**src/rtl/cpu_pkg.sv**
```systemverilog
// Shared pipeline-control types and constants for the 5-stage core.
package cpu_pkg;

  typedef enum logic {
    RUN    = 1'b0,
    MCBUSY = 1'b1
  } hazard_state_t;

  localparam logic [4:0] REG_ZR = 5'd31;

  localparam int MUL_LAT_DEF = 4;
  localparam int DIV_LAT_DEF = 16;

endpackage

```
**src/rtl/sat_counter.sv**
```systemverilog
// Saturating up-counter with synchronous clear; holds at all-ones.
module sat_counter #(
  parameter int W = 32
) (
  input  logic         clk,
  input  logic         srst,
  input  logic         inc,
  output logic [W-1:0] count
);

  logic [W-1:0] count_q;
  logic [W-1:0] count_d;

  always_comb begin
    count_d = count_q;
    if (inc && (count_q != {W{1'b1}})) begin
      count_d = count_q + 1'b1;
    end
  end

  always_ff @(posedge clk) begin
    if (srst) begin
      count_q <= '0;
    end else begin
      count_q <= count_d;
    end
  end

  assign count = count_q;

endmodule

```
**src/rtl/hazard_ctrl.sv**
```systemverilog
// Stall/bubble/flush sequencing for load-use, multi-cycle MUL/SDIV and taken
// branches, plus a saturating stalled-cycle counter.
module hazard_ctrl
  import cpu_pkg::*;
#(
  parameter int MUL_LAT = MUL_LAT_DEF,
  parameter int DIV_LAT = DIV_LAT_DEF,
  parameter int CNT_W   = 5,
  parameter int PERF_W  = 32
) (
  input  logic              clk,
  input  logic              reset,
  input  logic [4:0]        Rn_DEC,
  input  logic [4:0]        Rm_DEC,
  input  logic [4:0]        Rd_DEC,
  input  logic              UsesRn_DEC,
  input  logic              UsesRm_DEC,
  input  logic              UsesRd_DEC,
  input  logic              MultiCycle_DEC,
  input  logic              IsDiv_DEC,
  input  logic              BrTaken_DEC,
  input  logic [4:0]        Rd_EX,
  input  logic              RegWrite_EX,
  input  logic              MemRead_EX,
  output logic              PCWrite,
  output logic              IFIDWrite,
  output logic              IDEXWrite,
  output logic              IDEXBubble,
  output logic              EXMEMBubble,
  output logic              IFIDFlush,
  output logic              Busy,
  output logic [PERF_W-1:0] StallCycles
);

  // Busy counter preload is LAT-2 so that MCBUSY lasts exactly LAT-1 cycles.
  localparam logic [CNT_W-1:0] MUL_CNT = CNT_W'((MUL_LAT >= 2) ? (MUL_LAT - 2) : 0);
  localparam logic [CNT_W-1:0] DIV_CNT = CNT_W'((DIV_LAT >= 2) ? (DIV_LAT - 2) : 0);
  localparam bit MUL_MC = (MUL_LAT >= 2);
  localparam bit DIV_MC = (DIV_LAT >= 2);

  hazard_state_t    state_q, state_d;
  logic [CNT_W-1:0] cnt_q, cnt_d;
  logic             lu;
  logic             lat_multi;

  assign lu = MemRead_EX && RegWrite_EX && (Rd_EX != REG_ZR) &&
              ((UsesRn_DEC && (Rn_DEC == Rd_EX)) ||
               (UsesRm_DEC && (Rm_DEC == Rd_EX)) ||
               (UsesRd_DEC && (Rd_DEC == Rd_EX)));

  assign lat_multi = IsDiv_DEC ? DIV_MC : MUL_MC;

  always_comb begin
    state_d     = state_q;
    cnt_d       = cnt_q;
    PCWrite     = 1'b1;
    IFIDWrite   = 1'b1;
    IDEXWrite   = 1'b1;
    IDEXBubble  = 1'b0;
    EXMEMBubble = 1'b0;
    IFIDFlush   = 1'b0;
    Busy        = 1'b0;
    if (!reset) begin
      case (state_q)
        RUN: begin
          if (lu) begin
            PCWrite    = 1'b0;
            IFIDWrite  = 1'b0;
            IDEXBubble = 1'b1;
          end else begin
            IFIDFlush = BrTaken_DEC;
            if (MultiCycle_DEC && lat_multi) begin
              state_d = MCBUSY;
              cnt_d   = IsDiv_DEC ? DIV_CNT : MUL_CNT;
            end
          end
        end
        MCBUSY: begin
          PCWrite     = 1'b0;
          IFIDWrite   = 1'b0;
          IDEXWrite   = 1'b0;
          EXMEMBubble = 1'b1;
          Busy        = 1'b1;
          if (cnt_q == '0) begin
            state_d = RUN;
          end else begin
            cnt_d = cnt_q - 1'b1;
          end
        end
        default: state_d = RUN;
      endcase
    end
  end

  always_ff @(posedge clk) begin
    if (reset) begin
      state_q <= RUN;
      cnt_q   <= '0;
    end else begin
      state_q <= state_d;
      cnt_q   <= cnt_d;
    end
  end

  sat_counter #(.W(PERF_W)) u_stall_cnt (
    .clk   (clk),
    .srst  (reset),
    .inc   (!PCWrite && !reset),
    .count (StallCycles)
  );

endmodule

```
**config.mk**
```make
export PLATFORM = ihp-sg13g2
export DESIGN_NAME = hazard_ctrl
export DESIGN_NICKNAME = d
export VERILOG_FILES = /design/src/rtl/cpu_pkg.sv /design/src/rtl/sat_counter.sv /design/src/rtl/hazard_ctrl.sv
export SDC_FILE = /design/constraint.sdc
export NUM_CORES = 1
export LEC_CHECK = 0
export ABC_AREA = 0
export BUFFER_PORTS_ARGS = -buffer_cell sg13g2_buf_2
export CORE_UTILIZATION = 45
export DETAILED_ROUTE_END_ITERATION = 6
export PLACE_DENSITY = 0.69
export SLEW_MARGIN = 20
export SYNTH_ARGS = -nofsm -noshare
export SYNTH_HDL_FRONTEND = slang
export SYNTH_SLANG_ARGS = --single-unit
```
**constraint.sdc**
```tcl
create_clock -name clk -period 3.5 [get_ports clk]
set_input_delay 0.525 -clock clk [delete_from_list [all_inputs] [get_ports clk]]
set_output_delay 0.525 -clock clk [all_outputs]
set_load 0.02 [all_outputs]
```
======== After elaboration in Yosys (flattened, before gate mapping) ========
Cells that the tools add are included.
cells by class
  add/subtract/negate cells ............... 2
  equal/unequal tests ..................... 8
  multiplexer cells ....................... 22
  bitwise logic cells ..................... 1
  reduce and logical (&&, ||, !) cells .... 14
operator list
  kind                   number
  $add 32x1->32 const B  1
  $ne 32x32->1 const B   1
  $eq 5x5->1             3
  $mux 1                 15
  $mux 5                 3
  $pmux 5 s2             1
  $logic_and 1x1->1      8
  $ne 2x2->1 const B     3
  $logic_not 5->1        1
  $ne 5x5->1 const B     1
  $sub 5x1->5 const B    1
  $mux 4                 1
  $pmux 1 s2             2
  $reduce_and 3->1       1
  $logic_not 1->1        2
  $logic_or 1x1->1       2
  $not 1->1              1
storage, ports and cells
  bits in registers ....................... 38
  output and inout port bits .............. 39
  logic and storage cells ................. 50

======== Longest topological paths before layout ========
  depth after elaboration ................. 11
  depth in mapped cells ................... 8

======== Modules after synthesis ========
Synthesis repeated with hierarchy kept, for this count alone.
unflattened totals
  cells, all modules ...................... 274
  area total of the unflattened synthesis .. 4272.9 um^2
modules (own cells, without submodules)
  module       times used  cells an instance  area each (um^2)
  sat_counter  1           193                3169.8
  hazard_ctrl  1           81                 1103.1

======== Worst setup path before layout ========
Ideal clock, no wire load.
  path type ............................... input -> output
  start ................................... in Rd_EX[0]
  end ..................................... out PCWrite
  arrival time ............................ 1501 ps
  required time ........................... 2975 ps
  path slack .............................. 1474 ps
  stages on the path ...................... 7
  path through ............................ xor2_1 > nor4_2 > a21oi_1 > a21oi_2 > buf_2 > nand2b_1 > buf_1
between the ends
  cells in the longest elaborated chain, start to end .. 8
  elaborated cells on any way between the ends .. 14
  those cells by class .................... 4 x eq/ne; 3 x mux; 7 x reduce/logical
ends and longest elaborated chain
  item                                  line                                  text
  from (decl)                           hazard_ctrl.sv:22                     input logic [4:0] Rd_EX,
  $eq 5x5->1 (on tied branches)         hazard_ctrl.sv:47, hazard_ctrl.sv:48
  $logic_and 1x1->1 (on tied branches)  hazard_ctrl.sv:47, hazard_ctrl.sv:48
  $logic_or 1x1->1                      hazard_ctrl.sv:47                     ((UsesRn_DEC && (Rn_DEC == Rd_EX)) ||
  $logic_or 1x1->1                      hazard_ctrl.sv:48                     (UsesRm_DEC && (Rm_DEC == Rd_EX)) ||
  $logic_and 1x1->1 (*)                 hazard_ctrl.sv:46                     assign lu = MemRead_EX && RegWrite_EX && (Rd_EX != REG_ZR) &&
  $mux 1 (*)                            n/a
  $pmux 1 s2 (*)                        n/a
  $mux 1 (*)                            n/a
  to (decl)                             hazard_ctrl.sv:25                     output logic PCWrite,
Mark *: on every way between the ends. The rest lies on a longest branch, timed or not.

======== Worst setup path in the final report ========
  start ................................... in Rd_EX[0]
  end ..................................... out PCWrite
between the ends
  cells in the longest elaborated chain, start to end .. 8
  elaborated cells on any way between the ends .. 14
  those cells by class .................... 4 x eq/ne; 3 x mux; 7 x reduce/logical
ends and longest elaborated chain
  item                                  line                                  text
  $eq 5x5->1 (on tied branches)         hazard_ctrl.sv:47, hazard_ctrl.sv:48
  $logic_and 1x1->1 (on tied branches)  hazard_ctrl.sv:47, hazard_ctrl.sv:48
  $logic_or 1x1->1                      hazard_ctrl.sv:47
  $logic_or 1x1->1                      hazard_ctrl.sv:48
  $logic_and 1x1->1 (*)                 hazard_ctrl.sv:46
  $mux 1 (*)                            hazard_ctrl.sv:66                     if (lu) begin
  $pmux 1 s2 (*)                        hazard_ctrl.sv:64                     case (state_q)
  $mux 1 (*)                            hazard_ctrl.sv:63                     if (!reset) begin
Marked as above.

==> impl_metrics.env <==
export IMPL_drive_above_1_share=0.206
export IMPL_peakVddDrop_v=0.00195
export IMPL_antenna_left=0
export IMPL_first_pass_iters=4
export IMPL_crit_required_ps=2970
export IMPL_clock_fmax_mhz=498
export IMPL_wl_per_cell_um=21.3
export IMPL_top_layer_used="Metal4"
export IMPL_yosysWarnings=1
export IMPL_reg2reg_depth=8
export IMPL_ys_seq_area_frac=0.407
export IMPL_gr_total_overflow=0
export IMPL_path_cells="buf_2 > xor2_1 > nor4_1 > a22oi_1 > a21oi_2 > nand2b_1 > buf_2"
export IMPL_post_route_period_util=0.574
export IMPL_cts_repair_resized=0
export IMPL_start_util=0.464
export IMPL_max_stage_delay_ps=200
export IMPL_drt_iter0_markers=149
export IMPL_r2r_setup_slack_ps=1800
export IMPL_post_dp_cell_area_um2=5410
export IMPL_setup_violations=0
export IMPL_r2r_start="u_stall_cnt.count[0]$_SDFFE_PP0P_"
export IMPL_p_leak_uw=0.291
export IMPL_final_util=0.563
export IMPL_row_count=26
export IMPL_min_to="cnt_q[4]$_SDFFE_PP0P_"
export IMPL_syn_inst=291
export IMPL_wl_metal3_um=3260
export IMPL_crit_type="input pin to output port"
export IMPL_grt_pass1_wl_um=13700
export IMPL_pwr_share_seq=0.673
export IMPL_finalNetCount=438
export IMPL_fin_crit_ps=2010
export IMPL_hold_viol_final=0
export IMPL_cts_setup_buffers=0
export IMPL_pwr_density_cell_nw_per_um2=162
export IMPL_wl_metal4_um=197
export IMPL_tns_ps=0
export IMPL_clkTransAtPathRegs_ps=40
export IMPL_cts_tree="done"
export IMPL_antenna_found_initial=0
export IMPL_combPwrFrac=0.109
export IMPL_port_buffers=68
export IMPL_finClkSkew_ps=4.47
export IMPL_numCtsBuffers=9
export IMPL_clock_root_buffer="buf_4"
export IMPL_avgSynthCellArea_um2=15.7
export IMPL_grt_max_degree=9
export IMPL_drcViolationCount=0
export IMPL_hp_start="cnt_q[4]$_SDFFE_PP0P_"
export IMPL_vias_per_cell=5.50
export IMPL_synth_flop_cell="dfrbpq_1"
export IMPL_grt_pass1_vias=2206
export IMPL_status="complete, no violations"
export IMPL_die_y_um=136
export IMPL_crit_buf_inv=2
export IMPL_yosys_cell_types_count=32
export IMPL_syn_area_um2=4570
export IMPL_crit_slowest_cell="a21oi_2"
export IMPL_critPathLaunchType="input pin"
export IMPL_power_internal_uw=734
export IMPL_worstSetupEndpointType="output port"
export IMPL_cts_hold_buf=0
export IMPL_critPathArrivalTime_ps=1480
export IMPL_path_delay_family="compound AO/OA/AOI/OAI gates"
export IMPL_switchingPower_uw=164
export IMPL_clk_path_buf_depth=2
export IMPL_tap_cell_count=0
export IMPL_htree_num_levels=3
export IMPL_place_gp_congestion=0.478
export IMPL_die_w_um=136
export IMPL_slew_limit_headroom=0.800
export IMPL_areaGrowthSynthToFinish_pct=21.3
export IMPL_core_um2=9860
export IMPL_wl_um=8700
export IMPL_fanout_violations=0
export IMPL_ios=69
export IMPL_worst_slew_pin_slew_ps=501
export IMPL_metal2_length_um=5240
export IMPL_hold_path_depth=2
export IMPL_cts_num_sinks=38
export IMPL_track_usage=0.0667
export IMPL_r2r_end="u_stall_cnt.count[2]$_SDFFE_PP0P_"
export IMPL_cp_max_fo=7
export IMPL_clk_latency_ps=230
export IMPL_hpwlAfterDp_um=7100
export IMPL_ys_ff_latch=38
export IMPL_dieArea_um2=18400
export IMPL_vias=2244
export IMPL_rsz0062_at_grt="false"
export IMPL_drv_cap=0
export IMPL_p_clk_frac=0.218
export IMPL_fin_area_um2=5550
export IMPL_swShare=0.182
export IMPL_worstSetupStartpoint="Rd_EX[0]"
export IMPL_hold_class="flip-flop to flip-flop"
export IMPL_diodes=0
export IMPL_finalMaxSlewViolations=0
export IMPL_crit_top_cell="buf_2"
export IMPL_final_hold_worst_slack_ps=289
## routing by layer
| metal | track usage | vias to the layer above |
|---|---|---|
| Metal2 | 0.185 | 964 |
| Metal4 | 0.000256 | 0 |
| Metal3 | 0.0929 | 52 |
| Metal1 | - | 1228 |
| Metal5 | 0 | - |
## cell type report
| class | count | area (um2) |
|---|---|---|
| Clock buffer | 9 | 131 |
| Clock inverter | 2 | 10.9 |
| Fill cell | 569 | 4310 |
| Inverter | 12 | 65.3 |
| Multi-Input combinational cell | 220 | 2430 |
| Sequential cell | 38 | 1860 |
| Tie cell | 38 | 276 |
| Timing Repair Buffer | 89 | 769 |
## cell families (layout without fill, tap and decap cells)
logic type             count (synthesis)  after routing  synth area share
XOR/XNOR                              15             15            0.0476
buffers and inverters                 32            112            0.0591
AO/OA/AOI/OAI                         24             24            0.0531
other                                  1             38           0.00159
flip-flops                            38             38             0.407
multiplexers                          29             29             0.115
AND/OR/NAND/NOR                      152            152             0.317
## state kept, by name (all words and copies together), names as in the netlist
register,count
u_stall_cnt.count,32
state_q,1
cnt_q,5
## placed cells by master (no fill, tap or decap), types with 2 or more instances in the layout
cell type	n
a21o_1	2
a21oi_1	13
a221oi_1	2
and2_1	6
and4_1	13
buf_1	21
buf_2	68
buf_4	9
dfrbpq_1	38
inv_1	14
mux2_1	29
nand2_1	2
nand2b_1	2
nand3_1	15
nand4_1	11
nor2_1	40
nor2b_1	31
nor3_1	18
nor3_2	3
nor4_1	4
o21ai_1	5
or2_1	3
tiehi	38
xnor2_1	3
xor2_1	12
## per-stage QoR
step / cells / power (uW) / setup slack (ps)
4_1_cts: 408 / 906 / 1490
3_3_place_gp: 397 / 706 / 1440
5_1_grt: 408 / 936 / 1390
6_report: 408 / 898 / 1490
3_5_place_dp: 397 / 709 / 1400
2_1_floorplan: 328 / 678 / 1470
## how the worst max path moves through the flow
| stage | end | slack (ps) | cells past startpoint |
|---|---|---|---|
| global placement | u_stall_cnt.count[15]$_SDFFE_PP0P_ | 1440 | 9 |
| CTS | PCWrite | 1490 | 7 |
| finish | PCWrite | 1490 | 7 |
| global route | IFIDWrite | 1390 | 7 |
| detailed placement | u_stall_cnt.count[15]$_SDFFE_PP0P_ | 1400 | 9 |
| floorplan | PCWrite | 1470 | 7 |
## worst reg2reg max path, delay by kind of cell, from the launching register on
family / cells / stage delay, ps
and+or+nand+nor: 5 / 950
buffers and inverters: 2 / 270
DFF: 1 / 240
muxes: 1 / 130
## Yosys cell counts (2+ instances only)
master,instances,area share
nor2_1,40,0.063
nand2b_1,2,0.0040
nor3_1,18,0.036
xnor2_1,3,0.0095
or2_1,3,0.0060
nor2b_1,31,0.061
mux2_1,29,0.12
and2_1,6,0.012
nor3_2,3,0.011
inv_1,12,0.014
buf_1,12,0.019
o21ai_1,5,0.0099
a21o_1,2,0.0056
and4_1,13,0.041
nand2_1,2,0.0032
buf_2,3,0.0060
nand4_1,11,0.026
nand3_1,15,0.030
buf_8,2,0.010
xor2_1,12,0.038
a21oi_1,13,0.026
nor4_1,4,0.0095
dfrbpq_1,38,0.41
buf_4,3,0.0095
a221oi_1,2,0.0063
## power by group through the flow
stage	Clock (uW)	Combinational [uW]	Sequential, uW
after CTS	204	97.2	605
after floorplan	0	66.9	611
after global placement	0	94.0	612
after global routing	220	110	605
final	196	97.8	605
after detailed placement	0	96.8	612
Note: power is estimated with default switching activity, not from simulation.
